[src/rtl/layer_shift_pipe_if.sv]
// Stream bundle between the read network, the layer shift pipeline and its consumer.
// The pipeline takes the slave view and its neighbours take the master view.
interface layer_shift_pipe_if #(
    parameter int Z  = 4,
    parameter int Q  = 6,
    parameter int DC = 6,
    parameter int TW = 6
);
    localparam int SW = $clog2(Z);

    logic                        in_valid;
    logic                        in_ready;
    logic [DC-1:0][Z-1:0][Q-1:0] app_in;
    logic [DC-1:0][SW-1:0]       shift_in;
    logic [DC-1:0]               mask_in;
    logic                        inv_in;
    logic [TW-1:0]               tag_in;

    logic                        out_valid;
    logic                        out_ready;
    logic [DC-1:0][Z-1:0][Q-1:0] app_out;
    logic [DC-1:0]               mask_out;
    logic [TW-1:0]               tag_out;

    modport slave (
        input  in_valid, app_in, shift_in, mask_in, inv_in, tag_in, out_ready,
        output in_ready, out_valid, app_out, mask_out, tag_out
    );

    modport master (
        output in_valid, app_in, shift_in, mask_in, inv_in, tag_in, out_ready,
        input  in_ready, out_valid, app_out, mask_out, tag_out
    );
endinterface

[src/rtl/layer_shift_pipe.sv]
// Two-stage pipeline applying the per-block quasi-cyclic rotation (forward or inverse)
// to one layer of APP blocks, with valid/ready flow control and tag/mask pass-through.
module layer_shift_pipe #(
    parameter int Z  = 4,
    parameter int Q  = 6,
    parameter int DC = 6,
    parameter int TW = 6
) (
    input  logic              clk,
    input  logic              rst,
    layer_shift_pipe_if.slave bus
);
    localparam int SW = $clog2(Z);

    typedef logic [DC-1:0][Z-1:0][Q-1:0] app_t;
    typedef logic [DC-1:0][SW-1:0]       shift_t;

    logic          en1, en2;
    logic          v1, v2;
    app_t          d1, d2, rot;
    shift_t        e_next, e1;
    logic [DC-1:0] m1, m2;
    logic [TW-1:0] t1, t2;

    assign en2          = !v2 || bus.out_ready;
    assign en1          = !v1 || en2;
    assign bus.in_ready = en1;

    // Direction is folded into the effective shift here, so stage 1 never has to keep inv.
    // NOTE: every always_comb output gets a default first so no path can infer a latch.
    always_comb begin
        e_next = '0;
        for (int i = 0; i < DC; i++) begin
            if (bus.inv_in)
                e_next[i] = SW'((Z - (int'(bus.shift_in[i]) % Z)) % Z);
            else
                e_next[i] = SW'(int'(bus.shift_in[i]) % Z);
        end
    end

    // Each output lane picks the source lane at (j + e) mod Z; masked blocks read as zero.
    always_comb begin
        rot = '0;
        for (int i = 0; i < DC; i++)
            for (int j = 0; j < Z; j++)
                for (int k = 0; k < Z; k++)
                    if (m1[i] && k == (j + int'(e1[i])) % Z)
                        rot[i][j] = d1[i][k];
    end

    // NOTE: sequential state uses non-blocking assignments so all stages update together.
    // NOTE: data registers are reset as well, because app/mask/tag outputs must read zero in reset.
    always_ff @(posedge clk or negedge rst) begin
        if (!rst) begin
            v1 <= 1'b0;
            d1 <= '0;
            e1 <= '0;
            m1 <= '0;
            t1 <= '0;
        end else if (en1) begin
            v1 <= bus.in_valid;
            d1 <= bus.app_in;
            e1 <= e_next;
            m1 <= bus.mask_in;
            t1 <= bus.tag_in;
        end
    end

    always_ff @(posedge clk or negedge rst) begin
        if (!rst) begin
            v2 <= 1'b0;
            d2 <= '0;
            m2 <= '0;
            t2 <= '0;
        end else if (en2) begin
            v2 <= v1;
            d2 <= rot;
            m2 <= m1;
            t2 <= t1;
        end
    end

    assign bus.out_valid = v2;
    assign bus.app_out   = d2;
    assign bus.mask_out  = m2;
    assign bus.tag_out   = t2;
endmodule

[src/flat_wrapper.sv]
// flat-port wrapper written by rule: the top's interface ports become plain ports
module layer_shift_pipe_flat 
#(
    parameter int Z  = 4,
    parameter int Q  = 6,
    parameter int DC = 6,
    parameter int TW = 6
)
  (clk, rst, bus_in_valid, bus_app_in, bus_shift_in, bus_mask_in, bus_inv_in, bus_tag_in, bus_out_ready, bus_in_ready, bus_out_valid, bus_app_out, bus_mask_out, bus_tag_out);
  layer_shift_pipe_if #(.Z(Z), .Q(Q), .DC(DC), .TW(TW)) bus_i ();
  input  logic clk;
  input  logic rst;
  input wire logic [$bits(bus_i.in_valid)-1:0] bus_in_valid;
  input wire logic [$bits(bus_i.app_in)-1:0] bus_app_in;
  input wire logic [$bits(bus_i.shift_in)-1:0] bus_shift_in;
  input wire logic [$bits(bus_i.mask_in)-1:0] bus_mask_in;
  input wire logic [$bits(bus_i.inv_in)-1:0] bus_inv_in;
  input wire logic [$bits(bus_i.tag_in)-1:0] bus_tag_in;
  input wire logic [$bits(bus_i.out_ready)-1:0] bus_out_ready;
  output wire logic [$bits(bus_i.in_ready)-1:0] bus_in_ready;
  output wire logic [$bits(bus_i.out_valid)-1:0] bus_out_valid;
  output wire logic [$bits(bus_i.app_out)-1:0] bus_app_out;
  output wire logic [$bits(bus_i.mask_out)-1:0] bus_mask_out;
  output wire logic [$bits(bus_i.tag_out)-1:0] bus_tag_out;
  assign bus_i.in_valid = bus_in_valid;
  assign bus_i.app_in = bus_app_in;
  assign bus_i.shift_in = bus_shift_in;
  assign bus_i.mask_in = bus_mask_in;
  assign bus_i.inv_in = bus_inv_in;
  assign bus_i.tag_in = bus_tag_in;
  assign bus_i.out_ready = bus_out_ready;
  assign bus_in_ready = bus_i.in_ready;
  assign bus_out_valid = bus_i.out_valid;
  assign bus_app_out = bus_i.app_out;
  assign bus_mask_out = bus_i.mask_out;
  assign bus_tag_out = bus_i.tag_out;
  layer_shift_pipe #(.Z(Z), .Q(Q), .DC(DC), .TW(TW)) u_core (.clk(clk), .rst(rst), .bus(bus_i));
endmodule
[config.mk]
export PLATFORM = ihp-sg13g2
export DESIGN_NAME = layer_shift_pipe_flat
export DESIGN_NICKNAME = d
export VERILOG_FILES = /design/src/rtl/layer_shift_pipe_if.sv /design/src/rtl/layer_shift_pipe.sv /design/src/flat_wrapper.sv
export SDC_FILE = /design/constraint.sdc
export NUM_CORES = 1
export LEC_CHECK = 0
export BUFFER_PORTS_ARGS = -buffer_cell sg13g2_buf_1
export CAP_MARGIN = 15
export CORE_MARGIN = 24
export CORE_UTILIZATION = 55
export CTS_CLUSTER_DIAMETER = 150
export DETAILED_ROUTE_END_ITERATION = 8
export PLACE_DENSITY = 0.9
export SLEW_MARGIN = 40
export SYNTH_ARGS = -nofsm -noshare
export SYNTH_HDL_FRONTEND = slang
export SYNTH_SLANG_ARGS = --single-unit
[constraint.sdc]
create_clock -name clk -period 1.5 [get_ports clk]
set_clock_uncertainty 0.15 [all_clocks]
set_input_delay 0.375 -clock clk [delete_from_list [all_inputs] [get_ports clk]]
set_output_delay 0.375 -clock clk [all_outputs]
set_load 0.02 [all_outputs]
==> impl_metrics.toml, run 1 <==
[power]
ir_drop_uv = 9562
p_leak_nw = 1257
powerDensity_mw_per_mm2 = 747.3

[worst_setup_path]
crit_fanout = 4
crit_arrival_ns = 0.88
worst_ep_required_time_ns = 0.97
critPathKind = "reg -> out"
critPathMaxStageDelay_ns = 0.20
path_cells = "nor2b_2 -> nand2_2 -> buf_8 -> buf_8"
startpoint_type = "flip-flop"
end_kind = "output port"
cpMaxStageDelayCell = "dfrbpq_2"
critPathMostFrequentCell = "buf_8"

[cts]
clock-root-buffer = "buf_8"
cts_tree = "done"
clock-sinks = 326
cts_buffers = 50
htree_levels = 3
clock_path_buffers = 3
cts.clk_slew.worst_paths_ns = 0.03
ctsHoldBuffers = 0
clock_latency_ns = 0.31

[synthesis]
syn_inst = 1263
ys_types = 28
yosysTopAreaCell = "dfrbpq_1"
synth_common_cells = "326 x dfrbpq_1, 307 x mux2_1, 145 x inv_1"
synth_area_mm2 = 0.02727
synth-seq-cells = 326
yosys-top-cells-area = "dfrbpq_1 59%, mux2_1 20%, a22oi_1 5.5%"
ys_warn_count = 1
yosysSeqAreaShare_pct = 58.57
ys.flop_type = "dfrbpq_1"
synth_top_area_share_pct = 58.57
synth_area_per_cell_um2 = 21.59
synth_most_common_cell = "dfrbpq_1"
syn_nets = 1436

[final_layout]
diodes = 0
utilization_pct = 68.20
final_nets = 1953
drive_gt1_share_pct = 8.399
area_growth_pct = 21.83

[routing]
drt_drc_violations_left = 0
wire_per_inst_um = 34.90
wl_mm = 62.33
first_pass_iters = 4
drt_iter0_drc = 780
ant_nets = 0
vias = 11830
viasPerCell = 6.625

[placement]
portBuffers = 330
dpl.hpwl_mm = 49.55
gp_congestion = 0.5970

[grt]
grt_antenna_before_repair = 0
grt-ovfl-total = 0
grt_first_pass_wirelength_mm = 92.22
grt_pass1_vias = 11980
track_usage_pct = 10.85
grt_max_degree = 9

[floorplanning]
core_area_mm2 = 0.04872
pin_count = 331
die-height_um = 270.7
start_util_pct = 55.98
rows = 58
fp.dieW_um = 270.7
n_tap_cell = 0
dieArea_mm2 = 0.07327

[timing]
hold_slack_ns = 0.07867
setup_viol = 0
slew_viol_final = 0
hold_viol = 0
fanout_violations = 0
fmax_ghz = 0.7128
relSlewSlack_pct = 89.98
finalCritPeriodShare_pct = 93.53
worst_pin_slew_ns = 0.2513
period_minus_slack_ns = 1.403
rsz0062_at_grt = "no"

[hold_path]
min_path_type = "in -> reg"

[outcome]
status = "finished, final reports clean"

[job]
drv_cap = 0
## cells by family (layout without fill, tap and decap cells)
kind of cell	Yosys count	count (layout)	share of synthesized area (%)
compound gates	298	298	10.91
xor+xnor	6	6	0.3194
buf+inv	238	761	6.521
flops	326	326	58.57
mux	310	310	20.85
simple gates	85	85	2.834
## where the power goes
group / internal, mW / switching (mW) / total, mW
Sequential: 13.1 / 0.554 / 13.7
Clock: 5.06 / 2.55 / 7.61
Combinational: 1.56 / 1.97 / 3.53
Total: 19.8 / 5.07 / 24.8
## registers in the layout (all words and copies together) (netlist names)
name                  flops
u_core.bus.app_out      144
u_core.d1               144
u_core.e1                12
u_core.bus.mask_out       6
u_core.bus.tag_out        6
u_core.m1                 6
u_core.t1                 6
u_core.bus.out_valid      1
u_core.v1                 1
## final cells by class
| cell class | count | area [µm²] |
|---|---|---|
| clock inverter | 1 | 7.258 |
| multi-input combinational | 699 | 9529 |
| fill | 2031 | 15500 |
| sequential | 326 | 15970 |
| inverter | 146 | 796.5 |
| clock buffer | 57 | 2390 |
| timing repair buffer | 557 | 4534 |
## critical path: cells and delay by family (launching register included)
| family | cells | cell delay [ns] |
|---|---|---|
| flip-flops | 1 | 0.20 |
| AND/OR/NAND/NOR | 2 | 0.20 |
| buffers and inverters | 2 | 0.17 |
## through the flow
step | cell area [µm²] | TNS, ns | setup WS, ns | power (mW) | cells
floorplan | 27270 | 0 | 0.1091 | 15.83 | 1263
global placement | 30770 | 0 | 0.04063 | 17.05 | 1722
detailed placement | 30790 | -11.46 | -0.3943 | 17.22 | 1725
CTS | 33190 | 0 | 0.002721 | 24.84 | 1783
global route | 33230 | 0 | 0.009138 | 25.52 | 1786
finish | 33230 | 0 | 0.09700 | 24.83 | 1786
## per-layer routing
metal	wire length, µm	share of wire, %	vias up	track usage (%)
Metal2	32250	52	5665	27.27
Metal3	27670	44	393	17.02
Metal1	-	-	5772	-
Metal5	12	0.019	-	0
Metal4	2400	3.9	2	0.1652
## what timing repair did
item	4_1_cts	5_1_grt
gates cloned	0	0
setup endpoints to repair	36	1
pin swaps	0	1
gates resized for setup	4	1
setup buffers	1	3
## final timing paths
| kind | from | to | slack [ns] | cells past startpoint |
|---|---|---|---|---|
| hold reg to reg | u_core.bus.mask_out[1] | u_core.bus.mask_out[1] | 0.14 | 2 |
| min in group asynchronous | rst | u_core.bus.app_out[143] | 0.31 | 3 |
| max in group asynchronous | rst | u_core.d1[57] | 0.28 | 5 |
| hold / removal | bus_app_in[127] | u_core.d1[127] | 0.08 | 3 |
| setup / recovery | u_core.bus.out_valid | bus_in_ready | 0.1 | 4 |
| setup reg to reg | u_core.bus.out_valid | u_core.d1[121] | 0.11 | 8 |
## placed cells by master, fill, tap and decap left out, types with 2 or more instances in the layout
cell type / instances
inv_2: 2
nand2b_1: 3
buf_4: 7
nand3_1: 7
a221oi_1: 4
inv_1: 145
nor3_1: 4
nor3_2: 4
a21o_1: 2
mux4_1: 3
buf_16: 48
nand2_1: 31
xor2_1: 6
buf_2: 54
nor2_1: 11
o21ai_1: 142
buf_1: 475
mux2_1: 307
dfrbpq_1: 325
a21oi_1: 13
a22oi_1: 137
and3_1: 9
and2_1: 11
buf_8: 30
(Power assumes the default switching activity.)
==> inputs of run 2 (changes only) <==
--- a/config.mk
+++ b/config.mk
@@ -5,13 +5,13 @@
 export SDC_FILE = /design/constraint.sdc
 export NUM_CORES = 1
 export LEC_CHECK = 0
-export BUFFER_PORTS_ARGS = -buffer_cell sg13g2_buf_1
 export CAP_MARGIN = 15
 export CORE_MARGIN = 24
 export CORE_UTILIZATION = 55
 export CTS_CLUSTER_DIAMETER = 150
 export DETAILED_ROUTE_END_ITERATION = 8
-export PLACE_DENSITY = 0.9
+export DONT_BUFFER_PORTS = 1
+export PLACE_DENSITY = 0.82
 export SLEW_MARGIN = 40
 export SYNTH_ARGS = -nofsm -noshare
 export SYNTH_HDL_FRONTEND = slang
==> impl_metrics.toml, run 2 (synthesized netlist as in run 1, its figures left out) <==
[final_layout]
nFillCells = 2078
final_nets = 1618
final_cell_mix = "326 x dfrbpq_1, 307 x mux2_1, 145 x inv_1"
utilization_pct = 64.07
final_cell_count_no_fill = 1451
diodes = 0
drive_gt1_share_pct = 7.374
area_growth_pct = 14.46
final_common_cell = "dfrbpq_1"

[timing]
setup_viol = 0
fmax_ghz = 0.7015
worst_pin_slew_ns = 0.6964
slew_viol_final = 0
fanout_violations = 0
period_minus_slack_ns = 1.426
finalCritPeriodShare_pct = 95.04
relSlewSlack_pct = 72.23
setup-tns-final_ns = 0
hold_viol = 0

[cts]
htree_levels = 3
clock-root-buffer = "buf_8"
cts_tree = "done"
cts.clk_slew.worst_paths_ns = 0.03
cts_buffers = 50
clock_latency_ns = 0.32
clock-sinks = 326
clock_path_buffers = 3

[routing]
viasPerCell = 7.135
metal3_wirelength_mm = 25.35
ant_nets = 0
wire_per_inst_um = 39.96
drt_drc_violations_left = 0
metal2_length_mm = 31.09
vias = 10350
wl_mm = 57.99
first_pass_iters = 4
wl_metal4_mm = 1.546
drt_iter0_drc = 753

[floorplanning]
core_area_mm2 = 0.04872
die-height_um = 270.7
n_tap_cell = 0
fp.dieW_um = 270.7
start_util_pct = 55.98
rows = 58
pin_count = 331
dieArea_mm2 = 0.07327

[grt]
grt_first_pass_wirelength_mm = 80.50
grt_use_metal3_pct = 15.59
grt_max_degree = 327
grt-ovfl-total = 0
top_usage_layer = "Metal2"
track_usage_pct = 9.626
grtUsagemetal4_pct = 0.07668
grt_antenna_before_repair = 0
grt_pass1_vias = 10110
use_metal2_pct = 23.65

[power]
p_int_mw = 19.51
powerDensity_mw_per_mm2 = 777.8
p_sw_share_pct = 19.65
ir_drop_uv = 8969
p_clk_share_pct = 31.4
p_sw_mw = 4.770
power_frac_comb_pct = 9.8
pwr-share-seq_pct = 58.7
p_leak_nw = 1378

[placement]
dpl.hpwl_mm = 42.47
portBuffers = 0
placedCellCount = 1317
gp_congestion = 0.5923

[worst_setup_path]
end_kind = "output port"
startpoint_type = "flip-flop"
critPathKind = "reg -> out"
crit_fanout = 7
worst_ep_required_time_ns = 0.97
crit_arrival_ns = 0.90

[outcome]
status = "finished, final reports clean"

[hold_path]
min_path_type = "in -> async"

[job]
drv_cap = 0
==> run 2: repair_timing <==
| item | 4_1_cts | 5_1_grt |
|---|---|---|
| hold endpoints to repair | 14 | 60 |
| pin swaps | 0 | 1 |
| resized for setup | 1 | 2 |
| endpoints found under the setup margin | 1 | 1 |
| setup buffers | 1 | 1 |
| hold buffers | 14 | 60 |
==> run 2: per-layer routing <==
metal	share of wire, %	vias up
Metal5	0.0086	-
Metal4	2.7	4
Metal2	54	4981
Metal3	44	273
Metal1	-	5095
==> run 2: worst paths after layout <==
check | start | to | slack (ns) | cells past startpoint
min in group clk | bus_app_in[35] | u_core.d1[35] | 0.03 | 1
hold reg to reg | u_core.v1 | u_core.bus.out_valid | 0.13 | 1
setup / recovery | u_core.bus.out_valid | bus_in_ready | 0.07 | 4
setup reg to reg | u_core.bus.out_valid | u_core.bus.app_out[46] | 0.09 | 7
hold / removal | rst | u_core.bus.tag_out[3] | 0.03 | 0
max in group asynchronous | rst | u_core.d1[21] | 0.63 | 0
==> run 2: critical path, cell delays in order (launching register included) <==
cell,delay (ns)
dfrbpq_1,0.20
nor2b_2,0.13
nand2_2,0.07
buf_8,0.10
buf_8,0.09
==> run 2: through the flow <==
stage	worst slack [ns]	hold slack, ns	cell area, µm²	power [mW]
after CTS	0.007647	0.0009400	30210	24.17
after detailed placement	0.05604	0.1328	27580	16.55
after global placement	0.09745	0.1256	27580	16.45
after global routing	-0.0009535	-0.0002773	31220	24.98
after floorplan	0.1091	0.1130	27270	15.83
final	0.07447	0.03401	31220	24.28
==> run 2: power by group through the flow <==
stage               clock network (mW)  registers (mW)  logic (mW)
finish                            7.63            14.3        2.39
global route                      7.98            14.4        2.60
CTS                               7.65            14.3        2.24
detailed placement                   0            14.3        2.20
global placement                     0            14.3        2.12
floorplan                            0            14.0        1.87
==> run 2: cell type report <==
class / count / area, µm² / area share (%)
multi-input combinational: 699 / 9529 / 30.53
inverter: 146 / 796.5 / 2.552
sequential: 326 / 15970 / 51.16
clock inverter: 1 / 7.258 / 0.02325
timing repair buffer: 222 / 2524 / 8.085
clock buffer: 57 / 2390 / 7.655
==> inputs of run 3 (changes only) <==
--- a/config.mk
+++ b/config.mk
@@ -7,11 +7,10 @@
 export LEC_CHECK = 0
 export CAP_MARGIN = 15
 export CORE_MARGIN = 24
-export CORE_UTILIZATION = 55
+export CORE_UTILIZATION = 39
 export CTS_CLUSTER_DIAMETER = 150
 export DETAILED_ROUTE_END_ITERATION = 8
 export DONT_BUFFER_PORTS = 1
-export PLACE_DENSITY = 0.82
 export SLEW_MARGIN = 40
 export SYNTH_ARGS = -nofsm -noshare
 export SYNTH_HDL_FRONTEND = slang
==> impl_metrics.toml, run 3 (synthesized netlist as in run 1, its figures left out) <==
[cts]
clock_latency_ns = 0.33
clock_path_buffers = 3
htree_levels = 3
clock-sinks = 326
cts.clk_slew.worst_paths_ns = 0.03
cts_tree = "done"
cts_buffers = 50
clock-root-buffer = "buf_8"

[grt]
grt_pass1_vias = 10950
grt-ovfl-total = 0
track_usage_pct = 7.990
grt_max_degree = 327
grt_antenna_before_repair = 0
grt_first_pass_wirelength_mm = 88.11

[worst_setup_path]
crit_arrival_ns = 0.87
end_kind = "output port"
rr_worst_depth = 8
worst_ep_required_time_ns = 0.97
ff2ff_setup_slack_ns = 0.13
worstSetupStartpoint = "u_core.bus.out_valid"
startpoint_type = "flip-flop"
timing.rr.start = "u_core.bus.out_valid"
r2r-end = "u_core.bus.app_out[117]"
critPathKind = "reg -> out"
crit_fanout = 6

[placement]
gp_congestion = 0.5632
placedInstanceArea_mm2 = 0.02784
detailedPlace.worstSlack_ns = 0.03147
placedCellCount = 1319
dpl.hpwl_mm = 45.58
portBuffers = 0

[final_layout]
final_common_cell = "dfrbpq_1"
final_area_mm2 = 0.03302
final_cell_count_no_fill = 1546
area_growth_pct = 21.08
drive_gt1_share_pct = 9.638
final_cell_mix = "325 x dfrbpq_1, 307 x mux2_1, 164 x dlygate4sd3_1"
nFillCells = 3650
diodes = 0
final_nets = 1713

[timing]
period_minus_slack_ns = 1.394
setup_viol = 0
hold_viol = 0
worst_pin_slew_ns = 0.5791
setup_ws_ns = 0.1064
fanout_violations = 2
slew_viol_final = 0
fmax_ghz = 0.7176
finalCritPeriodShare_pct = 92.91
setup-tns-final_ns = 0
relSlewSlack_pct = 76.90

[power]
ir_drop_uv = 7536
finalPower_mw = 24.64
p_leak_nw = 2543
powerDensity_mw_per_mm2 = 746.2

[routing]
viasPerCell = 6.664
wl_mm = 61.07
drt_iter0_drc = 535
wl_metal4_mm = 1.206
metal3_wirelength_mm = 29.07
vias = 10300
wire_per_inst_um = 39.50
drt_drc_violations_left = 0
ant_nets = 0
metal2_length_mm = 30.80
first_pass_iters = 4

[job]
drv_cap = 0

[hold_path]
holdPathStages = 2
holdCritStartpoint = "bus_shift_in[9]"
worstHoldEndpoint = "u_core.e1[9]"
min_path_type = "in -> reg"

[floorplanning]
dieArea_mm2 = 0.09763
die-height_um = 312.5
fp.dieW_um = 312.5
n_tap_cell = 0
start_util_pct = 39.61
pin_count = 331
core_area_mm2 = 0.06886
rows = 69

[outcome]
violations = "fanout limit"
status = "finished, violations left"
==> run 3: cell type report <==
class	instances	area [µm²]	area share, %
flip-flops and latches	326	15970	48.37
multi-input cells	699	9529	28.86
repair buffers	317	4327	13.10
clock buffers	57	2390	7.236
inverters	146	796.5	2.412
clock inverters	1	7.258	0.02198
==> run 3: routing by layer <==
metal | share of wire, % | track usage [%]
Metal5 | 0 | 0
Metal4 | 2.0 | 0.04347
Metal3 | 48 | 13.68
Metal2 | 50 | 18.69
==> run 3: repair_timing <==
action                                 4_1_cts  5_1_grt
setup endpoints to repair                    1      241
gates resized for setup                      2        3
setup buffers                                1        2
gates cloned                                 0        1
pin swaps                                    1        0
endpoints found under the hold margin      162        4
hold buffers                               162        2
==> run 3: how the worst max path moves through the flow <==
stage	end	slack, ns	cells after the start
floorplan	bus_in_ready	0.11	6
global placement	u_core.t1[3]	0.06	6
detailed placement	u_core.t1[3]	0.03	6
CTS	bus_in_ready	0.001	3
global route	bus_in_ready	-0.0006	3
finish	bus_in_ready	0.11	3
==> run 3: worst max-delay path, stage by stage, from the launching register on <==
cell	delay, ns
dfrbpq_2	0.21
nor2b_2	0.13
nand2_2	0.08
buf_8	0.11
==> run 3: per-stage QoR <==
stage               hold WS (ns)  utilization [%]
detailed placement        0.1287            40.44
floorplan                 0.1130                -
global route             0.02506            47.96
global placement          0.1263            40.44
CTS                    0.0008660            47.78
finish                   0.06287            47.96
==> run 3: where the power goes <==
group | internal, mW | switching [mW] | total, mW
Clock | 5.06 | 2.60 | 7.67
Sequential | 13.1 | 1.14 | 14.3
Combinational | 1.50 | 1.20 | 2.69
Total | 19.7 | 4.94 | 24.6
